<file path="config.mk">
export PLATFORM = ihp-sg13g2
export DESIGN_NAME = text_lcd_refresh_ctrl
export DESIGN_NICKNAME = d
export VERILOG_FILES = /design/src/rtl/text_lcd_refresh_ctrl.sv
export SDC_FILE = /design/constraint.sdc
export NUM_CORES = 1
export LEC_CHECK = 0
export ABC_CLOCK_PERIOD_IN_PS = 6100
export BUFFER_PORTS_ARGS = -buffer_cell sg13g2_buf_1
export CAP_MARGIN = 40
export CORE_UTILIZATION = 56
export CTS_CLUSTER_SIZE = 5
export DETAILED_ROUTE_END_ITERATION = 10
export GPL_ROUTABILITY_DRIVEN = 1
export HOLD_SLACK_MARGIN = 0.12
export PLACE_DENSITY = 0.78
export SLEW_MARGIN = 5
export SYNTH_ARGS = -nofsm -noshare
export SYNTH_HDL_FRONTEND = slang
export SYNTH_SLANG_ARGS = --single-unit
</file>
<file path="constraint.sdc">
create_clock -name clk -period 6.1 [get_ports clk]
set_input_delay 0.61 -clock clk [delete_from_list [all_inputs] [get_ports clk]]
set_output_delay 0.61 -clock clk [all_outputs]
set_load 0.02 [all_outputs]
</file>
<file path="src/rtl/text_lcd_refresh_ctrl.sv">
// HD44780-style character LCD controller: runs the power-up command sequence,
// then copies a host-writable character buffer onto the display rows.
module text_lcd_refresh_ctrl #(
  parameter int COLS     = 16,
  parameter int ROWS     = 2,
  parameter int EN_W     = 4,
  parameter int GAP      = 2,
  parameter int CLR_WAIT = 8,
  parameter int RST_HOLD = 4,
  parameter int AUTO     = 1,
  localparam int NCHR    = ROWS * COLS,
  localparam int AW      = (NCHR > 1) ? $clog2(NCHR) : 1
) (
  input  logic          clk,
  input  logic          rst,
  input  logic          wr_en,
  input  logic [AW-1:0] wr_addr,
  input  logic [7:0]    wr_data,
  input  logic          refresh_req,
  output logic          init_done,
  output logic          frame_done,
  output logic          lcd_en,
  output logic          lcd_rs,
  output logic          lcd_rw,
  output logic [7:0]    lcd_db,
  output logic          lcd_rst
);

  localparam int TX_LEN = 1 + EN_W + GAP;
  localparam int RW     = (ROWS > 1) ? $clog2(ROWS) : 1;
  localparam int CW     = (COLS > 1) ? $clog2(COLS) : 1;

  typedef enum logic [2:0] {
    S_RST_WAIT,
    S_INIT,
    S_CLR_WAIT,
    S_ROW_ADDR,
    S_CHAR,
    S_IDLE
  } state_t;

  localparam state_t DONE_ST = (AUTO != 0) ? S_ROW_ADDR : S_IDLE;

  state_t        state, state_n;
  logic [15:0]   cnt;
  logic [1:0]    init_idx, init_idx_n;
  logic [RW-1:0] row, row_n;
  logic [CW-1:0] col, col_n;
  logic [7:0]    db_q, db_n;
  logic          rs_q;
  logic          pend_q;
  logic          tx_end, tx_start, frame_end, idle_go;
  logic [7:0]    buf_q [NCHR];
  logic [AW-1:0] rd_idx;
  logic [7:0]    rd_byte;

  function automatic logic is_tx(input state_t s);
    return (s == S_INIT) || (s == S_ROW_ADDR) || (s == S_CHAR);
  endfunction

  function automatic logic [7:0] init_cmd(input logic [1:0] i);
    case (i)
      2'd0:    return 8'h38;
      2'd1:    return 8'h0C;
      2'd2:    return 8'h06;
      default: return 8'h01;
    endcase
  endfunction

  function automatic logic [7:0] row_base(input int r);
    case (r)
      0:       return 8'h00;
      1:       return 8'h40;
      2:       return 8'(COLS);
      default: return 8'(8'h40 + COLS);
    endcase
  endfunction

  assign tx_end  = is_tx(state) && (cnt == 16'(TX_LEN - 1));
  assign idle_go = (state == S_IDLE) && (state_n == S_ROW_ADDR);

  always_ff @(posedge clk or posedge rst) begin
    if (rst) state <= S_RST_WAIT;
    else     state <= state_n;
  end

  always_comb begin
    state_n    = state;
    init_idx_n = init_idx;
    row_n      = row;
    col_n      = col;
    frame_end  = 1'b0;
    case (state)
      S_RST_WAIT: if (cnt == 16'(RST_HOLD - 1)) state_n = S_INIT;
      S_INIT: if (tx_end) begin
        if (init_idx == 2'd3) state_n = (CLR_WAIT > 0) ? S_CLR_WAIT : DONE_ST;
        else                  init_idx_n = init_idx + 2'd1;
      end
      S_CLR_WAIT: if (cnt == 16'(CLR_WAIT - 1)) state_n = DONE_ST;
      S_ROW_ADDR: if (tx_end) state_n = S_CHAR;
      S_CHAR: if (tx_end) begin
        if (col == CW'(COLS - 1)) begin
          col_n = '0;
          if (row == RW'(ROWS - 1)) begin
            row_n     = '0;
            frame_end = 1'b1;
            state_n   = DONE_ST;
          end else begin
            row_n   = row + RW'(1);
            state_n = S_ROW_ADDR;
          end
        end else begin
          col_n = col + CW'(1);
        end
      end
      S_IDLE:  if (pend_q) state_n = S_ROW_ADDR;
      default: state_n = S_RST_WAIT;
    endcase
    tx_start = is_tx(state_n) && ((state_n != state) || tx_end);
  end

  // Byte for the TX whose setup cycle starts at this edge; a write landing on
  // the same edge is forwarded so it shows up in this frame.
  always_comb begin
    rd_idx  = AW'(int'(row_n) * COLS + int'(col_n));
    rd_byte = (wr_en && (wr_addr == rd_idx)) ? wr_data : buf_q[rd_idx];
    case (state_n)
      S_INIT:     db_n = init_cmd(init_idx_n);
      S_ROW_ADDR: db_n = 8'h80 | row_base(int'(row_n));
      default:    db_n = rd_byte;
    endcase
  end

  always_ff @(posedge clk or posedge rst) begin
    if (rst) begin
      for (int unsigned i = 0; i < NCHR; i++) buf_q[AW'(i)] <= 8'h20;
    end else if (wr_en && ({1'b0, wr_addr} < (AW + 1)'(NCHR))) begin
      buf_q[wr_addr] <= wr_data;
    end
  end

  always_ff @(posedge clk or posedge rst) begin
    if (rst) begin
      cnt        <= '0;
      init_idx   <= '0;
      row        <= '0;
      col        <= '0;
      db_q       <= '0;
      rs_q       <= 1'b0;
      pend_q     <= 1'b0;
      init_done  <= 1'b0;
      frame_done <= 1'b0;
    end else begin
      init_idx   <= init_idx_n;
      row        <= row_n;
      col        <= col_n;
      frame_done <= frame_end;
      pend_q     <= refresh_req | (pend_q & ~idle_go);
      if ((state_n != state) || tx_end) cnt <= '0;
      else if (state != S_IDLE)         cnt <= cnt + 16'd1;
      if (tx_start) begin
        db_q <= db_n;
        rs_q <= (state_n == S_CHAR);
      end
      if ((state == S_INIT || state == S_CLR_WAIT) &&
          (state_n == S_ROW_ADDR || state_n == S_IDLE))
        init_done <= 1'b1;
    end
  end

  always_comb begin
    lcd_rst = (state == S_RST_WAIT);
    lcd_rw  = 1'b0;
    lcd_en  = is_tx(state) && (cnt >= 16'd1) && (cnt <= 16'(EN_W));
    if (state == S_IDLE || state == S_RST_WAIT) begin
      lcd_rs = 1'b0;
      lcd_db = '0;
    end else begin
      lcd_rs = rs_q;
      lcd_db = db_q;
    end
  end

endmodule

</file>
# [Word level (Yosys, flattened, before mapping)]
# Cells that the tools add are included.
[op_classes] mux=37 bitwise_logic=6 shifts=0 n_eq_ne=19 n_addsub=5 n_lt_le_gt_ge=5 n_reduce_logical=19 n_div=0 multipliers=0
[op_table] operator="bitwise mux 256 bit" count=1
[op_table] operator="binary-select mux 8 bit (select 5 bit)" count=1
[op_table] operator="demux 8 bit (select 5 bit)" count=1
[op_table] operator="2-to-1 mux 8 bit" count=5
[op_table] operator="== test 16 x 3 -> 1 bit (second input constant)" count=2
[op_table] operator="2-to-1 mux 16 bit" count=2
[op_table] operator="2-to-1 mux 3 bit" count=8
[op_table] operator="case mux 3 bit (6 select lines)" count=1
[op_table] operator="case mux 6 bit (3 select lines)" count=1
[op_table] operator="adder 16 x 1 -> 16 bit (second input constant)" count=1
[op_table] operator="== test 16 x 2 -> 1 bit (second input constant)" count=1
[op_table] operator=">= comparator 16 x 1 -> 1 bit (second input constant)" count=1
[op_table] operator="less-or-equal comparator 16 x 3 -> 1 bit (second input constant)" count=1
[op_table] operator="case mux 8 bit (2 select lines)" count=1
[op_table] operator="case mux 7 bit (2 select lines)" count=1
[op_table] operator="== test 3 bit (second input constant)" count=4
[op_table] operator=">= comparator 6 bit (second input constant)" count=2
[op_table] operator="2-to-1 mux 4 bit" count=3
[op_table] operator="NOT 5 -> 6 bit" count=2
[op_table] operator="== test 3 x 2 -> 1 bit (second input constant)" count=3
[op_table] operator="2-to-1 mux 1 bit" count=9
[op_table] operator="logical AND 1 bit" count=8
[op_table] operator="logical OR 1 bit" count=8
[op_table] operator="== test 3 x 1 -> 1 bit (second input constant)" count=2
[op_table] operator="other kinds (18)" count=22
[totals] out_inout_bits=14 ramBits=0 n_memories=0 ff_bits=294 latch_bits=0 rom_bits=0 input_bits=17 wordCells=133

# [Depth between registers and ports, before layout]
# Gate-level depths: netlist of the first run.
[depth] depth_word=13 ltp_mapped=16 depth_no_buf=10

# [Least setup slack after synthesis of the first run]
# Ideal clock, no wire load.
[synth_path] kind="flip-flop to flip-flop" from="reg cnt[3]" to="reg db_q[2]" setup_time_ns=0.122 n_path_buf=6 arrival_time_ns=1.882 required_ns=5.978 period_less_slack_ns=2.004 path_stages_with_launch=16 path_slack_ns=4.096 path_cell_list="dfrbpq_1 -> buf_8 -> or4_1 -> buf_2 -> or4_1 -> buf_2 -> or3_1 -> and4_1 -> buf_4 -> a221oi_1 -> buf_4 -> o21ai_1 -> buf_4 -> or3_1 -> nor4_2 -> nor3_1"
[synth_between] elab_chain_len=11 word_cells_on_any_way=37 cone_classes="add/sub (1); eq/ne (10); mux (18); bitwise (1); reduce/logical (7)"
[synth_rtl] element="start, declared" line="45" text="logic [15:0] cnt;"
[synth_rtl] element="start signal, assigned" line="160" text="else if (state != S_IDLE) cnt <= cnt + 16'd1;"
[synth_rtl] element="== test 16 x 3 -> 1 bit" line="79" text="assign tx_end = is_tx(state) && (cnt == 16'(TX_LEN - 1));"
[synth_rtl] element="logical AND 1 bit" line="79"
[synth_rtl] element="2-to-1 mux 4 bit / 2-to-1 mux 1 bit (equally long branches)" line="101" text="S_CHAR: if (tx_end) begin"
[synth_rtl] element="2-to-1 mux 4 bit / 2-to-1 mux 1 bit (equally long branches)" line="93" text="case (state)"
[synth_rtl] element="adder 5 x 4 -> 5 bit" line="125" text="rd_idx = AW'(int'(row_n) * COLS + int'(col_n));"
[synth_rtl] element="NOT 5 -> 6 bit (implied by the code)" line="126" text="rd_byte = (wr_en && (wr_addr == rd_idx)) ? wr_data : buf_q[rd_idx];"
[synth_rtl] element="binary-select mux 8 bit (select 5 bit)" line="126"
[synth_rtl] element="2-to-1 mux 8 bit (implied by the code) (2 in a row)" line="126"
[synth_rtl] element="2-to-1 mux 8 bit" line="126"
[synth_rtl] element="case mux 8 bit (2 select lines)" line="127" text="case (state_n)"
[synth_rtl] element="end signal, assigned" line="162" text="db_q <= db_n;"
[synth_rtl] element="end, declared" line="49" text="logic [7:0] db_q, db_n;"
# Parallel ways exist; a longest one is shown, timed or not. The select of a mux whose other input is x is not followed.
# A chain may end at the register's enable or synchronous reset.

# [Worst setup path after layout of the first run]
[layout_path] from="reg cnt[3]" to="reg db_q[7]"
# Same word-level chain as after synthesis.

==> flow_metrics.py, run 1 <==
metrics = {
    "clock_network": {
        "cts_buffers": 76,
        "htreeDepth": 4,
        "tritoncts": "built",
        "cts.repair.resized": 0,
        "numClockSinks": 294,
        "postCtsHoldBufs": 0,
        "clkLatencyLatePin_ps": 400,
        "clock_path_buffers": 3,
        "post-cts-setup-buffers": 0,
        "root_buffer": "buf_8",
        "path_clk_slew_ps": 20,
    },
    "run_status": {
        "status": "finished, violations left",
        "violations": "fanout limit",
    },
    "routing": {
        "viasPerCell": 7.79,
        "routedWlPerCell_um": 39.9,
        "wl_metal3_mm": 29.9,
        "drt_iter0_drc": 1346,
        "route.detailed.drc": 0,
        "wl_mm": 66.4,
        "wl_metal2_mm": 29.4,
        "dr_wl_metal4_mm": 6.00,
        "ant_nets": 0,
        "drt-pass1-iter-count": 5,
        "vias": 12900,
    },
    "power": {
        "ir_worst_vdd_uv": 2240,
        "leakage_nw": 1400,
        "power_density_nw_per_um2": 194,
    },
    "cells_and_area": {
        "final_nets": 1676,
        "design_area_um2": 32500,
        "syn_to_final_growth_pct": 12.2,
        "diodes": 0,
        "drive_above_1_share_pct": 5.83,
    },
    "critical_path": {
        "path_max_fanout": 8,
        "arrival_ps": 3380,
        "cp-end-kind": "flip-flop",
        "startpoint_type": "flip-flop",
        "ff2ff_path_depth": 11,
        "worstPathRequired_ps": 6360,
        "worstSetupPathType": "reg -> reg",
    },
    "timing": {
        "setup_tns_ps": 0,
        "finalHoldViolCount": 0,
        "fmax_ghz": 0.320,
        "fin_crit_sh_pct": 51.2,
        "max_slew_margin_pct": 71.4,
        "finalSetupViolCount": 0,
        "worst_pin_slew_ps": 716,
        "drv_slew": 0,
        "finalClockSkew_ps": 13.4,
        "grt_setup_unrepaired": "no",
        "finalCriticalPeriod_ps": 3120,
        "drv_fanout": 1,
    },
    "yosys": {
        "syn_area_um2": 29000,
        "synthDistinctLibCells": 38,
        "syn_nets": 1578,
        "syn_inst": 1561,
        "yosysWarnings": 1,
        "avgSynthCellArea_um2": 18.6,
        "synth_top_cell_by_area": "dfrbpq_1",
        "yosys.cell_count.top_type": "dfrbpq_1",
        "dominantRegCellSynth": "dfrbpq_1",
        "synth_top_area_share_pct": 49.7,
        "synth_seq_cells": 294,
        "synthTopCellsByCount": "dfrbpq_1, mux2_1, buf_1, nor2_1, o21ai_1",
        "ys_seq_area_share_pct": 49.7,
        "synthTopCellsByArea": "dfrbpq_1, mux2_1, buf_1",
    },
    "die": {
        "io_pins": 31,
        "die_w_um": 263,
        "initial_core_util_pct": 57.3,
        "die_area_um2": 68900,
        "fp-row-count": 59,
        "core_um2": 50600,
        "die_h_um": 263,
        "tap-cell-count": 0,
    },
    "flow_run": {
        "maxCapViolCount": 0,
    },
    "grt": {
        "grt_pass1_wl_mm": 98.5,
        "grt-ovfl-total": 0,
        "grt_pass1_vias": 12600,
        "grt_antenna_before_repair": 0,
        "grt_start_max_net_pins": 17,
        "grt_usage_pct": 12.5,
    },
    "place": {
        "placedInstanceArea_um2": 28900,
        "place_congestion": 0.580,
        "hpwlAfterDp_mm": 48.5,
        "port_buffers": 29,
    },
    "hold_path": {
        "hold_path.class": "reg -> reg",
        "min_delay_path_depth": 1,
    },
}
flip-flops by register name, indices dropped and copies added (netlist names):
register	cells
buf_q	256
cnt	16
db_q	8
col	4
state	3
init_idx	2
frame_done	1
init_done	1
pend_q	1
row	1
rs_q	1
kinds of logic after synthesis:
kind of cell / count (synthesis) / synth area share [%]
AND/OR/NAND/NOR: 477 / 14.9
flip-flops: 294 / 49.7
multiplexers: 287 / 19.2
buffers and inverters: 241 / 6.66
AO/OA/AOI/OAI: 237 / 8.37
XOR/XNOR: 24 / 1.20
other: 1 / 0.0250
placed cells by master (no fill, tap or decap), types with 13 or more instances in the layout:
cell	synthesis	layout
buf_1	132	208
nor2_1	113	113
and2_1	35	35
inv_1	49	50
nand3_1	36	36
or2_1	13	13
nand2_1	88	88
a21oi_1	73	73
nor4_1	30	30
mux4_1	18	18
nor3_1	41	41
nand2b_1	25	25
nor2b_1	20	20
a221oi_1	34	34
a21o_1	13	13
a22oi_1	18	18
buf_16	0	80
nand4_1	29	29
mux2_1	269	269
dfrbpq_1	294	294
o21ai_1	97	97
xnor2_1	15	15
final cells by class:
| cell class | count | area, um2 |
|---|---|---|
| Fill cell | 2248 | 18100 |
| Sequential cell | 294 | 14400 |
| Multi-Input combinational cell | 1025 | 12600 |
| Clock buffer | 81 | 3650 |
| Timing Repair Buffer | 208 | 1510 |
| Inverter | 53 | 307 |
| Tie cell | 1 | 7.26 |
| Clock inverter | 1 | 5.44 |
where the power goes:
part | internal, mW | switching, mW
combinational | 0.246 | 0.213
clock | 1.91 | 0.740
sequential | 3.05 | 0.145
through the flow:
step	power (mW)	instances	utilization, %	setup WS, ps	hold WS (ps)
final	6.30	1663	64.2	2980	278
after global routing	6.43	1663	64.2	2880	291
after CTS	6.28	1663	64.2	3110	280
after detailed placement	3.64	1581	57.0	3140	274
after global placement	3.62	1581	57.0	3230	270
after floorplan	3.52	1561	-	323	260
per-layer routing:
| metal | up-vias | share of wire [%] | GRT usage, % |
|---|---|---|---|
| Metal1 | 5925 | - | - |
| Metal2 | 6076 | 44 | 29.1 |
| Metal3 | 852 | 45 | 20.3 |
| Metal4 | 94 | 9.0 | 1.11 |
| Metal5 | - | 1.6 | 0.411 |
critical path, cell delays in order, from the launching register on:
cell      delay, ps
dfrbpq_1        210
or4_1           280
nor4_2          390
a21oi_1         230
nor2_1          580
buf_1           320
buf_1           250
mux4_1          300
and2_1           90
nor4_1          110
or4_1           150
a22oi_1          70
final timing paths:
| kind | slack, ps | start | to |
|---|---|---|---|
| worst min-delay path | 280 | init_done$_DFFE_PP0P_ | init_done$_DFFE_PP0P_ |
| worst min register to register | 280 | init_done$_DFFE_PP0P_ | init_done$_DFFE_PP0P_ |
| max in group asynchronous | 4400 | rst | buf_q[8]$_DFFE_PP0P_ |
| min in group asynchronous | 610 | rst | buf_q[252]$_DFFE_PP0P_ |
| worst max register to register | 2980 | cnt[3]$_DFFE_PP0P_ | db_q[7]$_DFFE_PP0P_ |
| worst max-delay path | 2980 | cnt[3]$_DFFE_PP0P_ | db_q[7]$_DFFE_PP0P_ |
Note: power is estimated with default switching activity, not from simulation.
==> run 2, diff against run 1 <==
--- a/config.mk
+++ b/config.mk
@@ -5,15 +5,16 @@
 export SDC_FILE = /design/constraint.sdc
 export NUM_CORES = 1
 export LEC_CHECK = 0
-export ABC_CLOCK_PERIOD_IN_PS = 6100
+export ABC_AREA = 1
+export ABC_CLOCK_PERIOD_IN_PS = 3200
 export BUFFER_PORTS_ARGS = -buffer_cell sg13g2_buf_1
 export CAP_MARGIN = 40
-export CORE_UTILIZATION = 56
+export CORE_UTILIZATION = 62
 export CTS_CLUSTER_SIZE = 5
 export DETAILED_ROUTE_END_ITERATION = 10
 export GPL_ROUTABILITY_DRIVEN = 1
 export HOLD_SLACK_MARGIN = 0.12
-export PLACE_DENSITY = 0.78
+export PLACE_DENSITY = 0.82
 export SLEW_MARGIN = 5
 export SYNTH_ARGS = -nofsm -noshare
 export SYNTH_HDL_FRONTEND = slang
==> constraint.sdc (replaced) <==
create_clock -name clk -period 3.2 [get_ports clk]
set_input_delay 0.32 -clock clk [delete_from_list [all_inputs] [get_ports clk]]
set_output_delay 0.32 -clock clk [all_outputs]
set_load 0.02 [all_outputs]
==> flow_metrics.py, run 2 <==
metrics = {
    "die": {
        "die_h_um": 243,
        "tap-cell-count": 0,
        "initial_core_util_pct": 63.3,
        "fp-row-count": 54,
        "io_pins": 31,
        "die_w_um": 243,
        "die_area_um2": 59000,
        "core_um2": 42300,
    },
    "cells_and_area": {
        "largest_reg_flops": 256,
        "top_register": "buf_q",
        "fillers": 1754,
        "final_cell_mix": "nand2_1, o21ai_1, dfrbpq_1",
        "diodes": 0,
        "reg.largest.list": "buf_q (256), cnt (16), db_q (8)",
        "final_nets": 1981,
        "layout_commonest_cell": "nand2_1",
        "drive_above_1_share_pct": 5.79,
        "design_area_um2": 31100,
        "syn_to_final_growth_pct": 16.1,
    },
    "place": {
        "placedInstanceArea_um2": 27500,
        "place_congestion": 0.520,
        "port_buffers": 29,
        "hpwlAfterDp_mm": 41.7,
    },
    "yosys": {
        "synth_seq_cells": 294,
        "yosys.cell_count.top_type": "nand2_1",
        "synth_comb_area_leader": "simple AND/OR/NAND/NOR gates",
        "synthTopCellsByArea": "dfrbpq_1, nand2_1, o21ai_1",
        "synthTopCellsByCount": "nand2_1, o21ai_1, dfrbpq_1, nand3_1, nand2b_1",
        "syn_area_um2": 26800,
        "ys_seq_area_share_pct": 53.7,
        "synth_compound_area_share_pct": 12.3,
        "muxShareOfSynthArea_pct": 0,
        "synth_top_cell_by_area": "dfrbpq_1",
        "synth_top_area_share_pct": 53.7,
        "synth-xor-area-share_pct": 0.487,
        "synthDistinctLibCells": 33,
        "syn_inst": 1747,
        "yosysWarnings": 1,
        "syn_nets": 1764,
        "yosys.area_share.simple_pct": 26.7,
        "avgSynthCellArea_um2": 15.3,
        "dominantRegCellSynth": "dfrbpq_1",
    },
    "critical_path": {
        "cp-end-kind": "flip-flop",
        "startpoint_type": "flip-flop",
        "worstPathRequired_ps": 3470,
        "ff2ff_path_depth": 20,
        "worstSetupPathType": "reg -> reg",
        "arrival_ps": 3080,
        "path_max_fanout": 8,
    },
    "timing": {
        "setup_tns_ps": 0,
        "worst_pin_slew_ps": 696,
        "grt_setup_unrepaired": "no",
        "finalSetupViolCount": 0,
        "fin_crit_sh_pct": 87.9,
        "finalCriticalPeriod_ps": 2810,
        "max_slew_margin_pct": 72.2,
        "drv_slew": 0,
        "finalClockSkew_ps": 7.55,
        "finalHoldViolCount": 0,
        "drv_fanout": 1,
        "fmax_ghz": 0.355,
    },
    "clock_network": {
        "cts.repair.resized": 0,
        "htreeDepth": 4,
        "root_buffer": "buf_8",
        "path_clk_slew_ps": 20,
        "cts_buffers": 76,
        "postCtsHoldBufs": 1,
        "post-cts-setup-buffers": 0,
        "clock_path_buffers": 3,
        "tritoncts": "built",
        "clkLatencyLatePin_ps": 390,
        "numClockSinks": 294,
    },
    "power": {
        "p_int_mw": 9.76,
        "fin_total_pwr_mw": 11.9,
        "net-switching-power_mw": 2.10,
        "combPwrFrac_pct": 6.8,
        "ir_worst_vdd_uv": 13900,
        "swShare_pct": 17.7,
        "power_density_nw_per_um2": 381,
        "p_seq_share_pct": 50.6,
        "clkPwrFrac_pct": 42.5,
        "leakage_nw": 951,
    },
    "routing": {
        "drt-pass1-iter-count": 5,
        "routedWlPerCell_um": 30.2,
        "route.detailed.drc": 0,
        "viasPerCell": 6.99,
        "wl_mm": 59.5,
        "ant_nets": 0,
        "drt_iter0_drc": 1259,
        "vias": 13800,
    },
    "grt": {
        "grt-ovfl-total": 0,
        "grt_antenna_before_repair": 0,
        "grt_usage_pct": 13.3,
        "grt_pass1_wl_mm": 92.2,
        "grt_start_max_net_pins": 17,
        "grt_pass1_vias": 13100,
    },
    "hold_path": {
        "hold_path.class": "in -> reg",
        "min_delay_path_depth": 3,
    },
    "run_status": {
        "violations": "fanout limit",
        "status": "finished, violations left",
    },
    "flow_run": {
        "maxCapViolCount": 0,
    },
}
==> run 2: cell families (layout without fill, tap and decap cells) <==
group / count (synthesis) / in the layout
AO/OA/AOI/OAI: 363 / 363
XOR/XNOR: 9 / 9
buffers and inverters: 217 / 438
flip-flops: 294 / 294
other: 1 / 1
AND/OR/NAND/NOR: 863 / 863
==> run 2: metal layers <==
layer	wire (um)	share of wire, %	vias to the layer above	track usage [%]
Metal1	-	-	6463	-
Metal2	29300	49	6506	34.2
Metal3	25100	42	780	19.8
Metal4	5010	8.4	16	0.904
Metal5	70	0.12	-	0.0119
==> run 2: power by group through the flow <==
stage	clock network, mW	logic (mW)	registers (mW)
floorplan	0	0.590	5.96
global placement	0	0.744	6.01
detailed placement	0	0.779	6.02
CTS	5.04	0.799	6.00
global route	5.19	0.901	6.04
finish	5.04	0.810	6.00
==> run 2: layout make-up <==
class                      instances  area [um2]  area share, %
multi-input combinational       1235       10600           34.0
clock buffer                      81        3650           11.7
timing repair buffer             264        1930           6.21
sequential                       294       14400           46.3
inverter                          92         541           1.74
clock inverter                     1        5.44         0.0175
tie                                1        7.26         0.0233
==> run 2: worst paths after layout <==
check,from,to,slack [ps]
min in group asynchronous,rst,buf_q[65]$_DFFE_PP0P_,180
min,wr_data[1],buf_q[81]$_DFFE_PP0P_,160
min reg2reg,init_done$_DFFE_PP0P_,init_done$_DFFE_PP0P_,280
max reg2reg,cnt[12]$_DFFE_PP0P_,db_q[1]$_DFFE_PP0P_,390
max,cnt[12]$_DFFE_PP0P_,db_q[1]$_DFFE_PP0P_,390
max in group asynchronous,rst,buf_q[172]$_DFFE_PP0P_,1950
==> run 2: worst max-delay path: stages (launching register included) <==
cell and delay [ps]:
dfrbpq_1 190, nor2_2 60, nand2_1 100, nor2_2 90, nand3_1 90, nor2b_2 150
nand3_1 320, nand2_2 210, nand2_2 250, buf_1 190, buf_1 150, buf_1 160
a21oi_1 100, o21ai_1 80, nand3_1 60, nand3_1 150, nand3_1 100, nand2_1 60
nand2_1 40, nand2_1 70, a21oi_1 70
==> run 2: stage by stage <==
stage | setup WS, ps | utilization [%] | std cells | hold slack [ps]
floorplan | 166 | - | 1747 | 266
global placement | 654 | 64.9 | 1885 | 274
detailed placement | 518 | 64.9 | 1885 | 277
CTS | 437 | 73.6 | 1968 | 121
global route | 169 | 73.6 | 1968 | 136
finish | 386 | 73.6 | 1968 | 157
